Note: the PDK is modified. The flow below ran on ASAP7 with modified .lib files, in which the cells' delays, pin capacitances and power were randomly rescaled. The results are therefore not those of the original ASAP7. The other PDK files (.lef, .gds, wire RC) are unchanged.

[src/rtl/perf_pkg.sv]
// Shared definitions for the performance-counter bank: register field
// positions, the per-counter control layout and the address map.
package perf_pkg;

  // Per-counter control register fields
  localparam int EVT_SEL_LSB = 0;
  localparam int EVT_SEL_MSB = 7;
  localparam int EN_BIT      = 8;
  localparam int SAT_BIT     = 9;
  localparam int IE_BIT      = 10;

  // Global control register fields
  localparam int GEN_BIT  = 0;
  localparam int FRZ_BIT  = 1;
  localparam int SNAP_BIT = 2;

  // Control register image, MSB first so it lines up with the bit positions above
  typedef struct packed {
    logic       ovf_ie;
    logic       sat;
    logic       en;
    logic [7:0] evt_sel;
  } ctrl_t;

  // Address map, all word addresses, as functions of the counter count
  function automatic int cnt_addr(input int num_cnt, input int idx);
    return idx + 0 * num_cnt;
  endfunction

  function automatic int ctrl_addr(input int num_cnt, input int idx);
    return num_cnt + idx;
  endfunction

  function automatic int glb_addr(input int num_cnt);
    return 2 * num_cnt;
  endfunction

  function automatic int ovf_addr(input int num_cnt);
    return 2 * num_cnt + 1;
  endfunction

  // 2*num_cnt+2 is reserved and reads as zero; shadows start right after it
  function automatic int shadow_addr(input int num_cnt, input int idx);
    return 2 * num_cnt + 3 + idx;
  endfunction

endpackage

[src/rtl/perf_counter_bank_if.sv]
// Register port of the performance-counter bank.
//
// Handshake: reg_we/reg_re are single-cycle strobes qualified by reg_addr.
// A write takes effect at the clock edge that samples reg_we. A read issued
// in cycle t returns rd_valid=1 with rd_data in cycle t+1; there is no
// backpressure, so a read may be issued every cycle. Outside a read response
// rd_valid is 0 and rd_data keeps its last value.
interface perf_counter_bank_if #(
  parameter int ADDR_W = 5
);
  logic              reg_we;
  logic              reg_re;
  logic [ADDR_W-1:0] reg_addr;
  logic [31:0]       reg_wdata;
  logic              rd_valid;
  logic [31:0]       rd_data;

  modport master (
    output reg_we, reg_re, reg_addr, reg_wdata,
    input  rd_valid, rd_data
  );

  modport slave (
    input  reg_we, reg_re, reg_addr, reg_wdata,
    output rd_valid, rd_data
  );
endinterface

[src/rtl/perf_counter_slice.sv]
// One programmable counter: live count, shadow copy, control register,
// and the increment / overflow behaviour (wrap or saturate).
module perf_counter_slice
  import perf_pkg::*;
#(
  parameter int CNT_W = 32
) (
  input  logic             clk,
  input  logic             reset,
  input  logic             evt_hit_i,    // selected event fired and global gating allows counting
  input  logic             cnt_we_i,     // preset the count
  input  logic [CNT_W-1:0] cnt_wdata_i,
  input  logic             ctrl_we_i,    // write the control register
  input  ctrl_t            ctrl_wdata_i,
  input  logic             snap_i,       // copy count into shadow
  input  logic             ovf_clr_i,    // write-1-to-clear of the overflow flag
  output logic [CNT_W-1:0] count_o,
  output logic [CNT_W-1:0] shadow_o,
  output ctrl_t            ctrl_o,
  output logic             ovf_o
);

  logic [CNT_W-1:0] count_q, count_d;
  logic [CNT_W-1:0] shadow_q, shadow_d;
  ctrl_t            ctrl_q, ctrl_d;
  logic             ovf_q, ovf_d;
  logic             inc;
  logic             at_max;

  // Next-state: a preset beats an increment; a new overflow beats a clear
  always_comb begin
    inc      = evt_hit_i & ctrl_q.en;
    at_max   = &count_q;
    count_d  = count_q;
    ovf_d    = ovf_q;
    shadow_d = shadow_q;
    ctrl_d   = ctrl_q;

    if (cnt_we_i) begin
      count_d = cnt_wdata_i;
    end else if (inc) begin
      if (at_max) begin
        count_d = ctrl_q.sat ? count_q : '0;
      end else begin
        count_d = count_q + CNT_W'(1);
      end
    end

    if (ovf_clr_i) begin
      ovf_d = 1'b0;
    end
    if (inc && at_max && !cnt_we_i) begin
      ovf_d = 1'b1;
    end

    // Shadow captures the value present before this edge's increment
    if (snap_i) begin
      shadow_d = count_q;
    end

    if (ctrl_we_i) begin
      ctrl_d = ctrl_wdata_i;
    end
  end

  // Counter state registers
  always_ff @(posedge clk or posedge reset) begin
    if (reset) begin
      count_q  <= '0;
      shadow_q <= '0;
      ctrl_q   <= '0;
      ovf_q    <= 1'b0;
    end else begin
      count_q  <= count_d;
      shadow_q <= shadow_d;
      ctrl_q   <= ctrl_d;
      ovf_q    <= ovf_d;
    end
  end

  assign count_o  = count_q;
  assign shadow_o = shadow_q;
  assign ctrl_o   = ctrl_q;
  assign ovf_o    = ovf_q;

endmodule

[src/rtl/perf_counter_bank.sv]
// Bank of NUM_CNT programmable event counters with a one-cycle-latency
// register port, global enable/freeze, snapshot and overflow interrupt.
module perf_counter_bank
  import perf_pkg::*;
#(
  parameter int NUM_CNT = 8,
  parameter int NUM_EVT = 16,
  parameter int CNT_W   = 32,
  parameter int ADDR_W  = $clog2(2 * NUM_CNT + 3)
) (
  input  logic               clk,
  input  logic               reset,
  input  logic [NUM_EVT-1:0] evt,
  input  logic               halt,
  output logic               irq,
  perf_counter_bank_if.slave bus
);

  localparam int GLB_A = glb_addr(NUM_CNT);
  localparam int OVF_A = ovf_addr(NUM_CNT);

  int                 addr_idx;
  logic               gen_q, gen_d;
  logic               frz_q, frz_d;
  logic               rd_valid_q, rd_valid_d;
  logic [31:0]        rd_data_q, rd_data_d;
  logic [31:0]        rd_mux;
  logic               glb_we;
  logic               snap;
  logic               cnt_gate;
  ctrl_t              wr_ctrl;
  logic [NUM_CNT-1:0] cnt_we;
  logic [NUM_CNT-1:0] ctrl_we;
  logic [NUM_CNT-1:0] ovf_clr;
  logic [NUM_CNT-1:0] evt_hit;
  logic [NUM_CNT-1:0] ovf_vec;
  logic [NUM_CNT-1:0] ie_vec;
  logic [CNT_W-1:0]   cnt_val    [NUM_CNT];
  logic [CNT_W-1:0]   shadow_val [NUM_CNT];
  ctrl_t              ctrl_val   [NUM_CNT];

  assign addr_idx = int'(bus.reg_addr);
  assign cnt_gate = gen_q & ~(frz_q & halt);

  // Write-data view of a control register
  always_comb begin
    wr_ctrl         = '0;
    wr_ctrl.evt_sel = bus.reg_wdata[EVT_SEL_MSB:EVT_SEL_LSB];
    wr_ctrl.en      = bus.reg_wdata[EN_BIT];
    wr_ctrl.sat     = bus.reg_wdata[SAT_BIT];
    wr_ctrl.ovf_ie  = bus.reg_wdata[IE_BIT];
  end

  // Address decode into per-slice and global write strobes
  always_comb begin
    glb_we  = bus.reg_we && (addr_idx == GLB_A);
    snap    = glb_we && bus.reg_wdata[SNAP_BIT];
    cnt_we  = '0;
    ctrl_we = '0;
    ovf_clr = '0;
    for (int i = 0; i < NUM_CNT; i++) begin
      cnt_we[i]  = bus.reg_we && (addr_idx == cnt_addr(NUM_CNT, i));
      ctrl_we[i] = bus.reg_we && (addr_idx == ctrl_addr(NUM_CNT, i));
      ovf_clr[i] = bus.reg_we && (addr_idx == OVF_A) && bus.reg_wdata[i];
    end
  end

  // Event selection; selectors beyond NUM_EVT match nothing and never count
  always_comb begin
    evt_hit = '0;
    for (int i = 0; i < NUM_CNT; i++) begin
      for (int k = 0; k < NUM_EVT; k++) begin
        if ((ctrl_val[i].evt_sel == 8'(k)) && evt[k]) begin
          evt_hit[i] = cnt_gate;
        end
      end
    end
  end

  genvar g;
  generate
    for (g = 0; g < NUM_CNT; g++) begin : g_slice
      perf_counter_slice #(
        .CNT_W (CNT_W)
      ) u_slice (
        .clk          (clk),
        .reset        (reset),
        .evt_hit_i    (evt_hit[g]),
        .cnt_we_i     (cnt_we[g]),
        .cnt_wdata_i  (bus.reg_wdata[CNT_W-1:0]),
        .ctrl_we_i    (ctrl_we[g]),
        .ctrl_wdata_i (wr_ctrl),
        .snap_i       (snap),
        .ovf_clr_i    (ovf_clr[g]),
        .count_o      (cnt_val[g]),
        .shadow_o     (shadow_val[g]),
        .ctrl_o       (ctrl_val[g]),
        .ovf_o        (ovf_vec[g])
      );
      assign ie_vec[g] = ctrl_val[g].ovf_ie;
    end
  endgenerate

  // Read mux over the current register values, so a same-cycle write is not seen
  always_comb begin
    rd_mux = '0;
    for (int i = 0; i < NUM_CNT; i++) begin
      if (addr_idx == cnt_addr(NUM_CNT, i)) begin
        rd_mux = 32'(cnt_val[i]);
      end
      if (addr_idx == ctrl_addr(NUM_CNT, i)) begin
        rd_mux = 32'(ctrl_val[i]);
      end
      // Only matches when the shadow address fits in ADDR_W
      if (addr_idx == shadow_addr(NUM_CNT, i)) begin
        rd_mux = 32'(shadow_val[i]);
      end
    end
    if (addr_idx == GLB_A) begin
      rd_mux = '0;
      rd_mux[GEN_BIT] = gen_q;
      rd_mux[FRZ_BIT] = frz_q;
    end
    if (addr_idx == OVF_A) begin
      rd_mux = 32'(ovf_vec);
    end
  end

  // Next-state for global control and the read response
  always_comb begin
    gen_d      = gen_q;
    frz_d      = frz_q;
    rd_valid_d = bus.reg_re;
    rd_data_d  = rd_data_q;
    if (glb_we) begin
      gen_d = bus.reg_wdata[GEN_BIT];
      frz_d = bus.reg_wdata[FRZ_BIT];
    end
    if (bus.reg_re) begin
      rd_data_d = rd_mux;
    end
  end

  // Global control and read response registers
  always_ff @(posedge clk or posedge reset) begin
    if (reset) begin
      gen_q      <= 1'b1;
      frz_q      <= 1'b1;
      rd_valid_q <= 1'b0;
      rd_data_q  <= '0;
    end else begin
      gen_q      <= gen_d;
      frz_q      <= frz_d;
      rd_valid_q <= rd_valid_d;
      rd_data_q  <= rd_data_d;
    end
  end

  assign bus.rd_valid = rd_valid_q;
  assign bus.rd_data  = rd_data_q;
  assign irq          = |(ovf_vec & ie_vec);

endmodule

[src/flat_wrapper.sv]
// flat-port wrapper written by rule: the top's interface ports become plain ports
module perf_counter_bank_flat import perf_pkg::*;
#(
  parameter int NUM_CNT = 8,
  parameter int NUM_EVT = 16,
  parameter int CNT_W   = 32,
  parameter int ADDR_W  = $clog2(2 * NUM_CNT + 3)
)
  (clk, reset, evt, halt, irq, bus_reg_we, bus_reg_re, bus_reg_addr, bus_reg_wdata, bus_rd_valid, bus_rd_data);
  perf_counter_bank_if #(.ADDR_W(ADDR_W)) bus_i ();
  input  logic clk;
  input  logic reset;
  input  logic [NUM_EVT-1:0] evt;
  input  logic halt;
  output logic irq;
  input wire logic [$bits(bus_i.reg_we)-1:0] bus_reg_we;
  input wire logic [$bits(bus_i.reg_re)-1:0] bus_reg_re;
  input wire logic [$bits(bus_i.reg_addr)-1:0] bus_reg_addr;
  input wire logic [$bits(bus_i.reg_wdata)-1:0] bus_reg_wdata;
  output wire logic [$bits(bus_i.rd_valid)-1:0] bus_rd_valid;
  output wire logic [$bits(bus_i.rd_data)-1:0] bus_rd_data;
  assign bus_i.reg_we = bus_reg_we;
  assign bus_i.reg_re = bus_reg_re;
  assign bus_i.reg_addr = bus_reg_addr;
  assign bus_i.reg_wdata = bus_reg_wdata;
  assign bus_rd_valid = bus_i.rd_valid;
  assign bus_rd_data = bus_i.rd_data;
  perf_counter_bank #(.NUM_CNT(NUM_CNT), .NUM_EVT(NUM_EVT), .CNT_W(CNT_W), .ADDR_W(ADDR_W)) u_core (.clk(clk), .reset(reset), .evt(evt), .halt(halt), .irq(irq), .bus(bus_i));
endmodule
[config.mk]
export PLATFORM = asap7
export DESIGN_NAME = perf_counter_bank_flat
export DESIGN_NICKNAME = d
export VERILOG_FILES = /design/src/rtl/perf_pkg.sv /design/src/rtl/perf_counter_bank_if.sv /design/src/rtl/perf_counter_slice.sv /design/src/rtl/perf_counter_bank.sv /design/src/flat_wrapper.sv
export SDC_FILE = /design/constraint.sdc
export NUM_CORES = 2
export LEC_CHECK = 0
export BUFFER_PORTS_ARGS = -buffer_cell BUFx4_ASAP7_75t_R
export CAP_MARGIN = 20
export CORE_ASPECT_RATIO = 1.5
export CORE_MARGIN = 3
export CORE_UTILIZATION = 30
export CORNER = TC
export CTS_BUF_LIST = BUFx4_ASAP7_75t_R BUFx8_ASAP7_75t_R BUFx16f_ASAP7_75t_R
export CTS_CLUSTER_DIAMETER = 25
export DETAILED_ROUTE_END_ITERATION = 8
export GPL_TIMING_DRIVEN = 0
export PLACE_DENSITY = 0.5
export SYNTH_ARGS = -nofsm -noshare
export SYNTH_HDL_FRONTEND = slang
export SYNTH_SLANG_ARGS = --single-unit
export TC_NLDM_LIB_FILES = /design/modified/asap7sc7p5t_AO_RVT_TT_nldm_211120.lib /design/modified/asap7sc7p5t_INVBUF_RVT_TT_nldm_220122.lib /design/modified/asap7sc7p5t_OA_RVT_TT_nldm_211120.lib /design/modified/asap7sc7p5t_SIMPLE_RVT_TT_nldm_211120.lib /design/modified/asap7sc7p5t_SEQ_RVT_TT_nldm_220123.lib
[constraint.sdc]
# times in ps, capacitances in fF
create_clock -name clk -period 4940 [get_ports clk]
set_input_delay 247 -clock clk [delete_from_list [all_inputs] [get_ports clk]]
set_output_delay 247 -clock clk [all_outputs]
set_load 2 [all_outputs]
[asap7_excerpts/config.mk]
# Excerpt of asap7/config.mk
# The design's config.mk overrides what is set with ?=.
export DONT_USE_CELLS          = *x1p*_ASAP7* *xp*_ASAP7*
export DONT_USE_CELLS          += SDF* ICG*
export PLACE_DENSITY ?= 0.60
export MIN_ROUTING_LAYER       ?= M2
export MIN_CLK_ROUTING_LAYER   ?= M4
export MAX_ROUTING_LAYER       ?= M7
[asap7_excerpts/tech.lef]
# Excerpt of asap7/lef/asap7_tech_1x_201209.lef
LAYER M2
  TYPE ROUTING ;
  DIRECTION HORIZONTAL ;
  WIDTH 0.018 ;
  PITCH 0.045 0.036 ;
END M2
LAYER M3
  TYPE ROUTING ;
  DIRECTION VERTICAL ;
  PITCH 0.036 ;
  WIDTH 0.018 ;
END M3
LAYER M4
  TYPE ROUTING ;
  DIRECTION HORIZONTAL ;
  PITCH 0.048 ;
  WIDTH 0.024 ;
END M4
LAYER M5
  TYPE ROUTING ;
  DIRECTION VERTICAL ;
  PITCH 0.048 ;
  WIDTH 0.024 ;
END M5
LAYER M6
  TYPE ROUTING ;
  DIRECTION HORIZONTAL ;
  PITCH 0.064 ;
  WIDTH 0.032 ;
END M6
LAYER M7
  TYPE ROUTING ;
  DIRECTION VERTICAL ;
  PITCH 0.064 ;
  WIDTH 0.032 ;
  TYPE ROUTING ;
  DIRECTION VERTICAL ;
END M7
# Excerpt of asap7/lef/asap7sc7p5t_28_R_1x_220121a.lef
SITE asap7sc7p5t
  CLASS CORE ;
  SIZE 0.054 BY 0.270 ;
END asap7sc7p5t
[asap7_excerpts/setRC.tcl]
# Excerpt of asap7/setRC.tcl
# kohm/um and fF/um, for estimates until the routed wires are extracted.
set_layer_rc -layer M2 -resistance 4.62311E-02 -capacitance 1.84542E-01
set_layer_rc -layer M3 -resistance 3.63251E-02 -capacitance 1.53955E-01
set_layer_rc -layer M4 -resistance 2.03083E-02 -capacitance 1.89434E-01
set_layer_rc -layer M5 -resistance 1.93005E-02 -capacitance 1.71593E-01
set_layer_rc -layer M6 -resistance 1.18619E-02 -capacitance 1.76146E-01
set_layer_rc -layer M7 -resistance 1.25311E-02 -capacitance 1.47030E-01
set_wire_rc -signal -resistance 3.23151E-02 -capacitance 1.73323E-01
set_wire_rc -clock -resistance 5.13971E-02 -capacitance 1.44549E-01
[asap7_excerpts/modified/cells.lib]
/* Modified .lib (not the original ASAP7 values) */
/* An excerpt, not the whole library; the values are the modified ones that the flow read. It holds,
   for a selection of cell families, the type with the most instances after synthesis. It also
   covers part of the worst setup path after layout. Some of that path's arcs have their delay
   table, with only the index points near the path's slews and loads. Where several tables fit an
   arc's edges, the slowest sets its delay; tables that set no delay on this path are left out. The
   other tables are samples, cut to their first index points. All files have the units and
   conditions of the first. Everything else is left out. */
/* /design/modified/asap7sc7p5t_AO_RVT_TT_nldm_211120.lib (modified) */
library (asap7sc7p5t_AO_RVT_TT_nldm_211120) {
  delay_model : table_lookup;
  capacitive_load_unit (1,ff);
  leakage_power_unit : "1pW";
  time_unit : "1ps";
  voltage_unit : "1V";
  nom_voltage : 0.7;
  lu_table_template (delay_template_7x7_x1) {
    variable_1 : input_net_transition;
    variable_2 : total_output_net_capacitance;
  }
  cell (AO21x1_ASAP7_75t_R) {
    area : 0.08748;
    leakage_power () {
      value : 179.573;
    }
    pin (Y) {
      direction : output;
      function : "(A1 * A2) + (B)";
      max_capacitance : 46.08;
    }
    pin (A1) {
      direction : input;
      capacitance : 0.522663;
      rise_capacitance : 0.522663;
      fall_capacitance : 0.51463;
    }
    pin (A2) {
      direction : input;
      capacitance : 0.535819;
      rise_capacitance : 0.535819;
      fall_capacitance : 0.535433;
    }
    pin (B) {
      direction : input;
      capacitance : 0.536493;
      rise_capacitance : 0.530639;
      fall_capacitance : 0.536493;
    }
  }
  cell (AO221x1_ASAP7_75t_R) {
    area : 0.1458;
    pin (Y) {
      direction : output;
      function : "(A1 * A2) + (B1 * B2) + (C)";
      max_capacitance : 46.08;
      timing () {
        related_pin : "C";
        timing_sense : positive_unate;
        timing_type : combinational;
        when : "(A1 * !A2 * B1 * !B2)";
        cell_fall (delay_template_7x7_x1) {
          index_1 ("10, 20");
          index_2 ("0.72, 1.44");
          values ( \
            "55.6454, 62.1952", \
            "60.1175, 66.6974" \
          );
        }
      }
    }
    pin (A1) {
      direction : input;
      capacitance : 0.443595;
      rise_capacitance : 0.437026;
      fall_capacitance : 0.443595;
    }
    pin (A2) {
      direction : input;
      capacitance : 0.41135;
      rise_capacitance : 0.409268;
      fall_capacitance : 0.41135;
    }
    pin (B1) {
      direction : input;
      capacitance : 0.486766;
      rise_capacitance : 0.486586;
      fall_capacitance : 0.486766;
    }
    pin (B2) {
      direction : input;
      capacitance : 0.455857;
      rise_capacitance : 0.455857;
      fall_capacitance : 0.450641;
    }
    pin (C) {
      direction : input;
      capacitance : 0.452759;
      rise_capacitance : 0.446737;
      fall_capacitance : 0.452759;
    }
  }
}
/* /design/modified/asap7sc7p5t_INVBUF_RVT_TT_nldm_220122.lib (modified) */
library (asap7sc7p5t_INVBUF_RVT_TT_nldm_211120) {
  lu_table_template (delay_template_7x7_x1) {
    variable_1 : input_net_transition;
    variable_2 : total_output_net_capacitance;
  }
  cell (BUFx2_ASAP7_75t_R) {
    area : 0.0729;
    leakage_power () {
      value : 185.539;
    }
    pin (Y) {
      direction : output;
      function : "A";
      max_capacitance : 92.16;
      timing () {
        related_pin : "A";
        timing_sense : positive_unate;
        timing_type : combinational;
        cell_rise (delay_template_7x7_x1) {
          index_1 ("160, 320");
          index_2 ("11.52, 23.04, 46.08");
          values ( \
            "82.926, 111.547, 168.955", \
            "99.6308, 128.015, 185.071" \
          );
        }
      }
    }
    pin (A) {
      direction : input;
      capacitance : 0.68922;
      rise_capacitance : 0.68922;
      fall_capacitance : 0.689157;
    }
  }
  cell (INVx1_ASAP7_75t_R) {
    area : 0.04374;
    leakage_power () {
      value : 140.175;
    }
    pin (Y) {
      direction : output;
      function : "!A";
      max_capacitance : 46.08;
      timing () {
        related_pin : "A";
        timing_sense : negative_unate;
        timing_type : combinational;
        cell_rise (delay_template_7x7_x1) {
          index_1 ("5, 10");
          index_2 ("0.72, 1.44, 2.88");
          values ( \
            "9.04837, 12.892, 20.4039", \
            "11.3962, 15.2168, 22.6799" \
          );
        }
      }
    }
    pin (A) {
      direction : input;
      capacitance : 0.681921;
      rise_capacitance : 0.681921;
      fall_capacitance : 0.681612;
    }
  }
}
/* /design/modified/asap7sc7p5t_OA_RVT_TT_nldm_211120.lib (modified) */
library (asap7sc7p5t_OA_RVT_TT_nldm_211120) {
  lu_table_template (delay_template_7x7_x1) {
    variable_1 : input_net_transition;
    variable_2 : total_output_net_capacitance;
  }
  power_lut_template (power_template_7x7_x1) {
    variable_1 : input_transition_time;
    variable_2 : total_output_net_capacitance;
  }
  cell (OA21x2_ASAP7_75t_R) {
    area : 0.10206;
    leakage_power () {
      value : 428.551;
    }
    pin (Y) {
      direction : output;
      function : "(A1 * B) + (A2 * B)";
      max_capacitance : 92.16;
      internal_power () {
        related_pin : "B";
        when : "(!A1 * A2)";
        rise_power (power_template_7x7_x1) {
          index_1 ("5, 10, 20");
          index_2 ("1.44, 2.88, 5.76");
          values ( \
            "0.16305, 0.17093, 0.178924", \
            "0.159574, 0.167216, 0.175415", \
            "0.155646, 0.159184, 0.168088" \
          );
        }
      }
    }
    pin (A1) {
      direction : input;
      capacitance : 0.571325;
      rise_capacitance : 0.563559;
      fall_capacitance : 0.571325;
    }
    pin (A2) {
      direction : input;
      capacitance : 0.602438;
      rise_capacitance : 0.601442;
      fall_capacitance : 0.602438;
    }
    pin (B) {
      direction : input;
      capacitance : 0.589834;
      rise_capacitance : 0.589834;
      fall_capacitance : 0.582064;
    }
  }
  cell (OAI21x1_ASAP7_75t_R) {
    area : 0.11664;
    pin (Y) {
      direction : output;
      function : "(!A1 * !A2) + (!B)";
      max_capacitance : 46.08;
      timing () {
        related_pin : "A1";
        timing_sense : negative_unate;
        timing_type : combinational;
        cell_rise (delay_template_7x7_x1) {
          index_1 ("80, 160");
          index_2 ("5.76, 11.52");
          values ( \
            "100.71, 143.255", \
            "133.524, 189.514" \
          );
        }
      }
    }
    pin (A1) {
      direction : input;
      capacitance : 1.14577;
      rise_capacitance : 1.14577;
      fall_capacitance : 1.12996;
    }
    pin (A2) {
      direction : input;
      capacitance : 0.981072;
      rise_capacitance : 0.981072;
      fall_capacitance : 0.980995;
    }
    pin (B) {
      direction : input;
      capacitance : 1.28821;
      rise_capacitance : 1.28601;
      fall_capacitance : 1.28821;
    }
  }
}
/* /design/modified/asap7sc7p5t_SIMPLE_RVT_TT_nldm_211120.lib (modified) */
library (asap7sc7p5t_SIMPLE_RVT_TT_nldm_211120) {
  lu_table_template (delay_template_7x7_x1) {
    variable_1 : input_net_transition;
    variable_2 : total_output_net_capacitance;
  }
  power_lut_template (power_template_7x7_x1) {
    variable_1 : input_transition_time;
    variable_2 : total_output_net_capacitance;
  }
  cell (AND2x2_ASAP7_75t_R) {
    area : 0.08748;
    leakage_power () {
      value : 372.967;
    }
    pin (Y) {
      direction : output;
      function : "(A * B)";
      max_capacitance : 92.16;
      internal_power () {
        related_pin : "B";
        rise_power (power_template_7x7_x1) {
          index_1 ("5, 10, 20");
          index_2 ("1.44, 2.88");
          values ( \
            "0.155836, 0.162891", \
            "0.152826, 0.159804", \
            "0.147404, 0.151454" \
          );
        }
      }
    }
    pin (A) {
      direction : input;
      capacitance : 0.613824;
      rise_capacitance : 0.613824;
      fall_capacitance : 0.597031;
    }
    pin (B) {
      direction : input;
      capacitance : 0.668429;
      rise_capacitance : 0.668052;
      fall_capacitance : 0.668429;
    }
  }
  cell (AND5x1_ASAP7_75t_R) {
    area : 0.11664;
    pin (Y) {
      direction : output;
      function : "(A * B * C * D * E)";
      max_capacitance : 368.64;
      timing () {
        related_pin : "D";
        timing_sense : positive_unate;
        timing_type : combinational;
        cell_fall (delay_template_7x7_x1) {
          index_1 ("40, 80, 160, 320");
          index_2 ("5.76, 11.52, 23.04");
          values ( \
            "66.2182, 90.733, 139.38", \
            "80.2853, 104.758, 153.446", \
            "99.5686, 124.118, 172.847", \
            "126.282, 151, 199.706" \
          );
        }
      }
    }
    pin (A) {
      direction : input;
      capacitance : 0.654627;
      rise_capacitance : 0.6522;
      fall_capacitance : 0.654627;
    }
    pin (B) {
      direction : input;
      capacitance : 0.593931;
      rise_capacitance : 0.593931;
      fall_capacitance : 0.580365;
    }
    pin (C) {
      direction : input;
      capacitance : 0.592752;
      rise_capacitance : 0.592752;
      fall_capacitance : 0.577705;
    }
    pin (D) {
      direction : input;
      capacitance : 0.59458;
      rise_capacitance : 0.59458;
      fall_capacitance : 0.578189;
    }
    pin (E) {
      direction : input;
      capacitance : 0.64138;
      rise_capacitance : 0.64138;
      fall_capacitance : 0.623716;
    }
  }
  cell (NAND2x1_ASAP7_75t_R) {
    area : 0.08748;
    leakage_power () {
      value : 168.786;
    }
    pin (Y) {
      direction : output;
      function : "(!A) + (!B)";
      max_capacitance : 46.08;
      timing () {
        related_pin : "A";
        timing_sense : negative_unate;
        timing_type : combinational;
        cell_rise (delay_template_7x7_x1) {
          index_1 ("5, 10, 20");
          index_2 ("0.72, 1.44");
          values ( \
            "16.1883, 20.8124", \
            "18.8643, 23.6402", \
            "24.5711, 29.257" \
          );
        }
      }
    }
    pin (A) {
      direction : input;
      capacitance : 0.940674;
      rise_capacitance : 0.940674;
      fall_capacitance : 0.906272;
    }
    pin (B) {
      direction : input;
      capacitance : 0.940814;
      rise_capacitance : 0.939401;
      fall_capacitance : 0.940814;
    }
  }
  cell (NOR2x1_ASAP7_75t_R) {
    area : 0.08748;
    leakage_power () {
      value : 172.332;
    }
    pin (Y) {
      direction : output;
      function : "(!A * !B)";
      max_capacitance : 46.08;
      timing () {
        related_pin : "B";
        timing_sense : negative_unate;
        timing_type : combinational;
        cell_fall (delay_template_7x7_x1) {
          index_1 ("40, 80");
          index_2 ("2.88, 5.76, 11.52");
          values ( \
            "50.5743, 70.24, 106.282", \
            "67.7515, 93.996, 134.553" \
          );
        }
      }
    }
    pin (A) {
      direction : input;
      capacitance : 1.11151;
      rise_capacitance : 1.06975;
      fall_capacitance : 1.11151;
    }
    pin (B) {
      direction : input;
      capacitance : 1.12907;
      rise_capacitance : 1.12907;
      fall_capacitance : 1.12633;
    }
  }
  cell (OR3x1_ASAP7_75t_R) {
    area : 0.08748;
    leakage_power () {
      value : 150.155;
    }
    pin (Y) {
      direction : output;
      function : "(A) + (B) + (C)";
      max_capacitance : 46.08;
      timing () {
        related_pin : "A";
        timing_sense : positive_unate;
        timing_type : combinational;
        cell_fall (delay_template_7x7_x1) {
          index_1 ("80, 160");
          index_2 ("5.76, 11.52");
          values ( \
            "123.257, 160.578", \
            "146.384, 184.461" \
          );
        }
      }
    }
    pin (A) {
      direction : input;
      capacitance : 0.656575;
      rise_capacitance : 0.656575;
      fall_capacitance : 0.654247;
    }
    pin (B) {
      direction : input;
      capacitance : 0.613899;
      rise_capacitance : 0.601335;
      fall_capacitance : 0.613899;
    }
    pin (C) {
      direction : input;
      capacitance : 0.614216;
      rise_capacitance : 0.60048;
      fall_capacitance : 0.614216;
    }
  }
  cell (TIEHIx1_ASAP7_75t_R) {
    area : 0.04374;
    leakage_power () {
      value : 1.14865;
    }
    pin (H) {
      direction : output;
      function : "1";
    }
  }
  cell (XNOR2x2_ASAP7_75t_R) {
    area : 0.16038;
    leakage_power () {
      value : 532.208;
    }
    pin (Y) {
      direction : output;
      function : "(A * B) + (!A * !B)";
      max_capacitance : 92.16;
      timing () {
        related_pin : "A";
        timing_sense : positive_unate;
        timing_type : combinational;
        when : "B";
        cell_rise (delay_template_7x7_x1) {
          index_1 ("5, 10");
          index_2 ("1.44, 2.88");
          values ( \
            "23.9082, 27.943", \
            "25.1688, 29.2031" \
          );
        }
      }
    }
    pin (A) {
      direction : input;
      capacitance : 0.953202;
      rise_capacitance : 0.949025;
      fall_capacitance : 0.953202;
    }
    pin (B) {
      direction : input;
      capacitance : 0.921541;
      rise_capacitance : 0.921541;
      fall_capacitance : 0.819055;
    }
  }
}
/* /design/modified/asap7sc7p5t_SEQ_RVT_TT_nldm_220123.lib (modified) */
library (asap7sc7p5t_SEQ_RVT_TT_nldm_220123) {
  lu_table_template (delay_template_7x7) {
    variable_1 : input_net_transition;
    variable_2 : total_output_net_capacitance;
  }
  power_lut_template (passive_power_template_7x1) {
    variable_1 : input_transition_time;
  }
  cell (DFFASRHQNx1_ASAP7_75t_R) {
    area : 0.37908;
    leakage_power () {
      value : 577.11;
    }
    pin (QN) {
      direction : output;
      function : "IQN";
      max_capacitance : 46.08;
      timing () {
        related_pin : "CLK";
        timing_sense : non_unate;
        timing_type : rising_edge;
        cell_fall (delay_template_7x7) {
          index_1 ("10, 20, 40");
          index_2 ("5.76, 11.52, 23.04");
          values ( \
            "102.968, 129.993, 178.459", \
            "107.172, 134.199, 182.666", \
            "114.262, 141.308, 189.737" \
          );
        }
      }
    }
    pin (CLK) {
      direction : input;
      capacitance : 0.527705;
      rise_capacitance : 0.527705;
      fall_capacitance : 0.525649;
      internal_power () {
        when : "(!D * !RESETN * !SETN * !QN)";
        rise_power (passive_power_template_7x1) {
          index_1 ("5, 10, 20");
          values ( \
            "0.360469, 0.356546, 0.349958" \
          );
        }
      }
    }
    pin (D) {
      direction : input;
      capacitance : 0.640314;
      rise_capacitance : 0.640314;
      fall_capacitance : 0.636981;
    }
    pin (RESETN) {
      direction : input;
      capacitance : 0.843361;
      rise_capacitance : 0.843361;
      fall_capacitance : 0.840549;
    }
    pin (SETN) {
      direction : input;
      capacitance : 1.23057;
      rise_capacitance : 1.22805;
      fall_capacitance : 1.23057;
    }
    ff (IQN,IQNN) {
      clear : "!SETN";
      clocked_on : "CLK";
      next_state : "!D";
      preset : "!RESETN";
    }
  }
}
(results with the modified .lib)
Yosys cells after proc, flatten, opt, wreduce, memory -nomap -nowiden
Index checks and enable logic that the tools add are counted.
{"block": "word_totals", "ff_bits": 643, "in_bits": 58}
{"block": "classes", "addsub": 8, "n_eq_ne": 153, "mux": 202, "bitwise_logic": 12, "reduce_logical": 221}
{"cell": "$mux W32", "count": 58}
{"cell": "$eq A8 B4 Y1 const B", "count": 64}
{"cell": "$add A32 B1 Y32 const B", "count": 8}
{"cell": "$eq A8 B3 Y1 const B", "count": 32}
{"cell": "$reduce_and A32 Y1", "count": 8}
{"cell": "$logic_and A1 B1 Y1", "count": 171}
{"cell": "$mux W1", "count": 144}
{"cell": "$eq A8 B2 Y1 const B", "count": 16}
{"cell": "$eq A5 B5 Y1 const B", "count": 15}
{"cell": "$eq A8 B1 Y1 const B", "count": 8}
{"cell": "$logic_not A8 Y1", "count": 8}
{"cell": "$eq A5 B4 Y1 const B", "count": 7}
{"cell": "$logic_not A32 Y1", "count": 1}
{"cell": "$reduce_bool A2 Y1", "count": 16}
{"cell": "$ne A3 B3 Y1 const B", "count": 8}
{"cell": "$reduce_and A2 Y1", "count": 8}
{"cell": "$and A1 B1 Y1", "count": 10}
{"cell": "$eq A5 B3 Y1 const B", "count": 2}
{"cell": "$and A8 B8 Y8", "count": 1}
{"cell": "$logic_not A1 Y1", "count": 8}
{"cell": "$reduce_or A8 Y1", "count": 1}
{"cell": "$eq A5 B2 Y1 const B", "count": 1}
{"cell": "$not A1 Y1", "count": 1}

Logic depth before layout (Yosys ltp)
{"block": "logic_depth", "depth_word": 27, "depth_mapped": 12, "mapped_depth_nobuf": 7}

Cells and area by module
From an unflattened synthesis, not the netlist that was laid out.
{"block": "hier_totals", "cells_unflattened": 4689, "hier_area_um2": 604.997}
{"mod": "perf_counter_slice", "n_inst": 8, "cells_per_inst": 475, "area_per_inst_um2": 63.073, "seq_area_each_um2": 28.810}
{"mod": "perf_counter_bank", "n_inst": 1, "cells_per_inst": 889, "area_per_inst_um2": 100.412, "seq_area_each_um2": 13.268}

Worst setup path before layout
OpenSTA, ideal clock, no wires.
{"block": "synth_timing", "kind": "input -> register", "from": "input bus_reg_addr[1]", "to": "register u_core.g_slice[0].u_slice.count_q[20]", "setup_time_ps": 38.4, "arrival_time_ps": 882.4, "required_time_ps": 4901.6, "path_slack_ps": 4019.2, "cell_stages": 8, "path_buffers": 1, "cell_sequence": "OR5x1 > NOR2x1 > OR4x1 > NOR3x1 > OR3x1 > BUFx6f > OR3x1 > AOI22x1"}
{"block": "synth_between", "elab_chain_len": 4, "word_cells_on_any_way": 6}
{"item": "start, declared", "line": "flat_wrapper.sv:18", "source": "input wire logic [$bits(bus_i.reg_addr)-1:0] bus_reg_addr;"}
{"item": "$logic_not A32 Y1 *", "line": "perf_counter_bank.sv:62", "source": "cnt_we[i] = bus.reg_we && (addr_idx == cnt_addr(NUM_CNT, i));"}
{"item": "$logic_and A1 B1 Y1 *", "line": "perf_counter_bank.sv:62"}
{"item": "$ne A3 B3 Y1 (no source line) / $reduce_bool A2 Y1 (equally long branches)"}
{"item": "$reduce_and A2 Y1 (no source line)"}
{"item": "end signal, assigned", "line": "perf_counter_slice.sv:74", "source": "count_q <= count_d;"}
{"item": "end, declared", "line": "perf_counter_slice.sv:23", "source": "logic [CNT_W-1:0] count_q, count_d;"}
Every way passes the cells marked *; elsewhere a longest branch is shown, timed or not.
A chain may end at the register's enable or synchronous reset.

Final worst setup path
{"block": "layout_timing", "from": "register u_core.g_slice[3].u_slice.count_q[0]", "to": "register u_core.g_slice[3].u_slice.count_q[29]"}
{"block": "layout_between", "elab_chain_len": 4, "word_cells_on_any_way": 7}
{"item": "start, declared", "line": "perf_counter_slice.sv:23"}
{"item": "start signal, assigned", "line": "perf_counter_slice.sv:74"}
{"item": "$add A32 B1 Y32 / $reduce_and A32 Y1 (equally long branches)", "line": "perf_counter_slice.sv:45, perf_counter_slice.sv:33"}
{"item": "$mux W32", "line": "perf_counter_slice.sv:42", "source": "if (at_max) begin"}
{"item": "$mux W32", "line": "perf_counter_slice.sv:41", "source": "end else if (inc) begin"}
{"item": "$mux W32", "line": "perf_counter_slice.sv:39", "source": "if (cnt_we_i) begin"}
Several ways; a longest one is shown, not always the timed one. The select of a mux whose other input is x is not followed.

Cells and area after synthesis, for the excerpt's cell types
{"cell": "DFFASRHQNx1", "count": 643, "area_um2": 243.748}
{"cell": "BUFx2", "count": 299, "area_um2": 21.797}
{"cell": "AND2x2", "count": 297, "area_um2": 25.982}
{"cell": "OA21x2", "count": 269, "area_um2": 27.454}
{"cell": "NAND2x1", "count": 260, "area_um2": 22.745}
{"cell": "INVx1", "count": 260, "area_um2": 11.372}
{"cell": "AO21x1", "count": 202, "area_um2": 17.671}
{"cell": "OR3x1", "count": 191, "area_um2": 16.709}
{"cell": "NOR2x1", "count": 93, "area_um2": 8.136}
{"cell": "XNOR2x2", "count": 87, "area_um2": 13.953}
{"cell": "AO221x1", "count": 41, "area_um2": 5.978}
{"cell": "OAI21x1", "count": 32, "area_um2": 3.732}
{"cell": "AND5x1", "count": 21, "area_um2": 2.449}
{"cell": "TIEHIx1", "count": 1, "area_um2": 0.044}
{"cell": "types not in the excerpt (27)", "count": 1225, "area_um2": 146.719}
{"cell": "total", "count": 3921, "area_um2": 568.489}

Slew, load and delay along the final worst setup path
Extracted parasitics: loads include the wires, and delays are computed at the effective capacitance, not at the whole load.
{"block": "layout_path_start", "kind": "register -> register", "launch_clock_arrival_ps": 120.2}
{"cell": "DFFASRHQNx1", "arc": "CLK to QN", "edge_in_out": "rise to fall", "wire_delay_in_ps": 0.0, "input_transition_ps": 25.1, "fanout": 8, "output_load_fF": 10.68, "cell_delay_ps": 130.5, "out_arrival_ps": 250.6}
{"cell": "OR4x1", "arc": "A to Y", "edge_in_out": "fall to fall", "wire_delay_in_ps": 3.1, "input_transition_ps": 117.6, "fanout": 5, "output_load_fF": 3.98, "cell_delay_ps": 136.7, "out_arrival_ps": 390.4}
{"cell": "OR5x1", "arc": "D to Y", "edge_in_out": "fall to fall", "wire_delay_in_ps": 0.5, "input_transition_ps": 75.7, "fanout": 7, "output_load_fF": 8.23, "cell_delay_ps": 169.8, "out_arrival_ps": 560.8}
{"cell": "OR3x1", "arc": "A to Y", "edge_in_out": "fall to fall", "wire_delay_in_ps": 4.6, "input_transition_ps": 139.2, "fanout": 6, "output_load_fF": 7.58, "cell_delay_ps": 151.4, "out_arrival_ps": 716.7}
{"cell": "OAI21x1", "arc": "A1 to Y", "edge_in_out": "fall to rise", "wire_delay_in_ps": 2.4, "input_transition_ps": 119.7, "fanout": 9, "output_load_fF": 10.98, "cell_delay_ps": 160.3, "out_arrival_ps": 879.4}
{"cell": "BUFx2", "arc": "A to Y", "edge_in_out": "rise to rise", "wire_delay_in_ps": 0.9, "input_transition_ps": 227.0, "fanout": 10, "output_load_fF": 11.70, "cell_delay_ps": 87.7, "out_arrival_ps": 967.9}
{"cell": "NOR2x1", "arc": "B to Y", "edge_in_out": "rise to fall", "wire_delay_in_ps": 5.8, "input_transition_ps": 78.7, "fanout": 6, "output_load_fF": 5.95, "cell_delay_ps": 94.2, "out_arrival_ps": 1067.9}
{"cell": "AND5x1", "arc": "D to Y", "edge_in_out": "fall to fall", "wire_delay_in_ps": 0.9, "input_transition_ps": 110.5, "fanout": 1, "output_load_fF": 0.63, "cell_delay_ps": 65.8, "out_arrival_ps": 1134.6}
{"cell": "AO221x1", "arc": "C to Y", "edge_in_out": "fall to fall", "wire_delay_in_ps": 0.1, "input_transition_ps": 13.0, "fanout": 1, "output_load_fF": 0.69, "cell_delay_ps": 56.7, "out_arrival_ps": 1191.4}
{"block": "layout_capture", "arrival_time_ps": 1191.4, "required_time_ps": 5047.5, "path_slack_ps": 3856.1}

(results with the modified .lib)
==> metrics.md <==
| Metric | Value |
|---|---|
| Status | `finished clean` |
| Slew margin rel. | `between 10% and 20%` |
| Worst R2R Setup Slack | `approximately 3900 ps` |
| Core Util, Final | `about a third` |
| Initial core utilization | `about 30%` |
| Setup crit end kind | `register` |
| Max Clock Skew | `around 15 ps` |
| Combinational share of power | `about 24%` |
| FF-to-FF path depth | `8` |
| Final setup vio count | `0` |
| CP required | `approximately 5000 ps` |
| Die X | `between 40 and 50 um` |
| DRT M2 WL | `7.96 mm` |
| CTS Root Cell | `BUFx16f` |
| Sw Share | `33.5%` |
| Bufs on Longest Clock Path | `3` |
| Leak pwr | `~1000 nW` |
| Setup slack at placement | `3775 ps` |
| Post-synth top area cell | `DFFASRHQNx1` |
| Wire per inst | `slightly above 5 um` |
| 1st-pass router iterations | `5` |
| 1st-iter DRT viols | `between 1k and 1.5k` |
| Fin. max-slew vios | `0` |
| Global-route wire length before repair | `between 30 and 40 mm` |
| Post-CTS Hold Fix Bufs | `0` |
| Num CTS Buffers | `34` |
| PostCTS Resize Cnt | `0` |
| Hpwl dp | `roughly 21 mm` |
| Class of the worst hold path | `register to register` |
| Int Pwr | `roughly 0.36 mW` |
| Core area | `~0.0019 mm^2` |
| Kind of critical path | `register to register` |
| Vias per std cell | `~9` |
| Final Hold Violating Endpoints | `0` |
| N_diodes | `0` |
| PD cells | `about 850 mW/mm^2` |
| CP arrival | `around 1200 ps` |
| Critical path peak fanout | `10` |
| Sw power | `around 0.18 mW` |
| WL M3 | `about 14 mm` |
| H-tree depth | `2` |
| FILL cells | `9030` |
| Slowest cell on the critical path | `OR5x1` |
| Worst path cell trace | `OR4x1 > OR5x1 > OR3x1 > OAI21x1 > BUFx2 > NOR2x1 > AND5x1 > AO221x1` |
| Total negative slack | `0 ps` |
| Register area share after synthesis | `a little over two fifths` |
| Period utilization | `21.9%` |
| #FFs+latches synth | `643` |
| Most frequent cells in the layout | `DFFASRHQNx1 (643), TIEHIx1 (643), BUFx2 (299), AND2x2 (297), OA21x2 (269)` |
| DIE HEIGHT | `about 60 um` |
| Layout cell share with drive strength beyond 1 | `32.1%` |
| Post-Place Cell Area | `628 um^2` |
| Clock transition at the registers of the reported paths | `30 ps` |
| Synth area leaders | `DFFASRHQNx1 (43%), OA21x2 (4.8%), AND2x2 (4.6%), NAND2x1 (4.0%), BUFx2 (3.8%)` |
| Worst reg2reg endpoint | `u_core.g_slice[3].u_slice.count_o[29]` |
| Fmax | `0.923 GHz` |
| DRC Markers | `0` |
| Post-Syn Area | `between 500 and 600 um^2` |
| Via count | `about 48k` |
| Hold Path End | `u_core.bus.rd_data[16]` |
| CP Launch Type | `register` |
| Min Tclk post-route | `roughly 1100 ps` |
| CTS tree | `done` |
| Post-CTS setup buffers | `0` |
| CP peak stage delay | `between 150 and 200 ps` |
| Sequential cell fraction of total power | `a little over half` |
| Port bufs | `87` |
| Reg2reg start | `u_core.g_slice[3].u_slice.count_o[0]` |
| M4 routed WL | `2.34 mm` |
| Maximum vdd ir drop | `~0.4 mV` |
| Site Rows | `about 200` |
| Clk Latency, worst-skew pair | `about 120 ps` |
| Tot Pwr | `0.549 mW` |
| GRT Total Usage | `12.3%` |
| GRT overflow | `0` |
| RSZ-0062 raised after global routing | `false` |
| Top Ports | `92` |
| Vias in the first global route | `between 30k and 40k` |
| Placer Congestion | `around 0.70` |
| Final worst slack | `around 3900 ps` |
| Antenna Nets Post-Route | `0` |
| P&R area growth vs syn | `13.1%` |
| Post-Syn Area per Cell | `roughly 0.14 um^2` |
| Post-synth top area share | `roughly 43%` |
| Max cap viols | `0` |
| Post-synth cell types | `between 40 and 50` |
| Die area | `about 0.0025 mm^2` |
| Mapped Cells | `~3.9k` |
| Worst slew pin tran | `between 200 and 300 ps` |
| Synth warn | `1` |
| WHS Path Cells | `1` |
| DRT Wirelength | `between 20 and 30 mm` |
| CTS Sinks | `approximately 640` |
| Hold wc startpoint | `u_core.bus.rd_data[16]` |
| Clock share of power | `between 20% and 30%` |
| Post-route cell area | `between 600 and 700 um^2` |
| Final nets | `4765` |
| Largest net degree at the start of global routing | `42` |
flip-flops by register name (all words and copies together) (netlist names):
name / flops
u_core.bus.rd_data: 32
u_core.bus.rd_valid: 1
u_core.frz_q: 1
u_core.g_slice.u_slice.count_o: 256
u_core.g_slice.u_slice.ctrl_o: 88
u_core.g_slice.u_slice.ovf_o: 8
u_core.g_slice.u_slice.shadow_o: 256
u_core.gen_q: 1
metrics by stage:
stage / hold slack, ps / cells
2_1_floorplan: 78.6 / 4563
3_3_place_gp: 82.7 / 5141
3_5_place_dp: 82.3 / 5162
4_1_cts: 81.9 / 5222
5_1_grt: 85.3 / 5222
6_report: 81.1 / 5222
cell type report:
class | count | area [um^2] | area share [%]
plain buffers | 302 | 22.2 | 3.45
clock buffers | 36 | 11.4 | 1.77
clock inverters | 24 | 3.65 | 0.567
inverters | 260 | 11.4 | 1.78
multi-input cells | 2715 | 291 | 45.3
flip-flops and latches | 643 | 244 | 37.9
well taps | 491 | 14.3 | 2.23
tie cells | 643 | 28.1 | 4.37
repair buffers | 108 | 17.1 | 2.66
cell families (layout without fill, tap and decap cells):
kind of cell | count (synthesis) | in the layout | synth area share, %
AO/OA/AOI/OAI | 1177 | 1177 | 24.5
XOR/XNOR | 150 | 150 | 4.23
buffers and inverters | 562 | 730 | 5.90
flip-flops | 643 | 643 | 42.9
other | 1 | 643 | 0.00769
AND/OR/NAND/NOR | 1388 | 1388 | 22.5
cells in the mapped netlist:
cell type,instances
AND4x1,98
DFFASRHQNx1,643
OR2x4,6
NAND2x1,260
BUFx6f,2
AND3x1,126
AO211x2,1
AOI211x1,13
XOR2x2,63
AOI221x1,3
AND2x2,297
AOI21x1,168
TIEHIx1,1
OR3x2,1
AO22x1,6
AO221x1,41
AO31x2,3
OR2x2,88
OAI21x1,32
OA31x2,1
AO32x1,57
OA33x2,6
OA22x2,137
OA221x2,1
BUFx2,299
AND5x1,21
OR4x2,3
XNOR2x2,87
INVx1,260
AO21x1,202
OAI22x1,142
NOR3x1,8
OA21x2,269
NOR2x1,93
BUFx3,1
OR5x1,46
AOI22x1,6
OA211x2,84
OR4x1,150
OA222x2,5
OR3x1,191
power by group through the flow:
stage	Sequential (mW)	Combinational [mW]	Clock, mW
final	0.287	0.132	0.130
after global routing	0.287	0.136	0.134
after CTS	0.286	0.131	0.129
after detailed placement	0.292	0.130	0
after global placement	0.309	0.127	0
after floorplan	0.282	0.106	0
worst max-delay path by stage:
stage	startpoint	to	slack, ps	depth (start not counted)
6_report	u_core.g_slice[3].u_slice.count_o[0]	u_core.g_slice[3].u_slice.count_o[29]	3856	8
5_1_grt	bus_reg_addr[1]	u_core.g_slice[0].u_slice.count_o[29]	3873	10
4_1_cts	bus_reg_addr[1]	u_core.g_slice[0].u_slice.count_o[29]	3907	10
3_5_place_dp	bus_reg_addr[1]	u_core.g_slice[0].u_slice.count_o[20]	3775	9
3_3_place_gp	reset	u_core.gen_q	-428	2
2_1_floorplan	reset	u_core.frz_q	845	1
worst max-delay path, delay by kind of cell, from the launching register on:
family                 cells  cell delay, ps
and+or+nand+nor            5             618
buffers and inverters      1              88
AOI/OAI and AO/OA          2             217
DFF                        1             130
metal layers:
metal / part of all wire [%] / global-route usage [%]
M3: 52 / 27.2
M4: 8.8 / 2.71
M7: 0.33 / 0.295
M6: 0.030 / 0.0249
M2: 30 / 22.9
M5: 8.2 / 6.31
No activity file was read; power rests on OpenSTA's default activity.
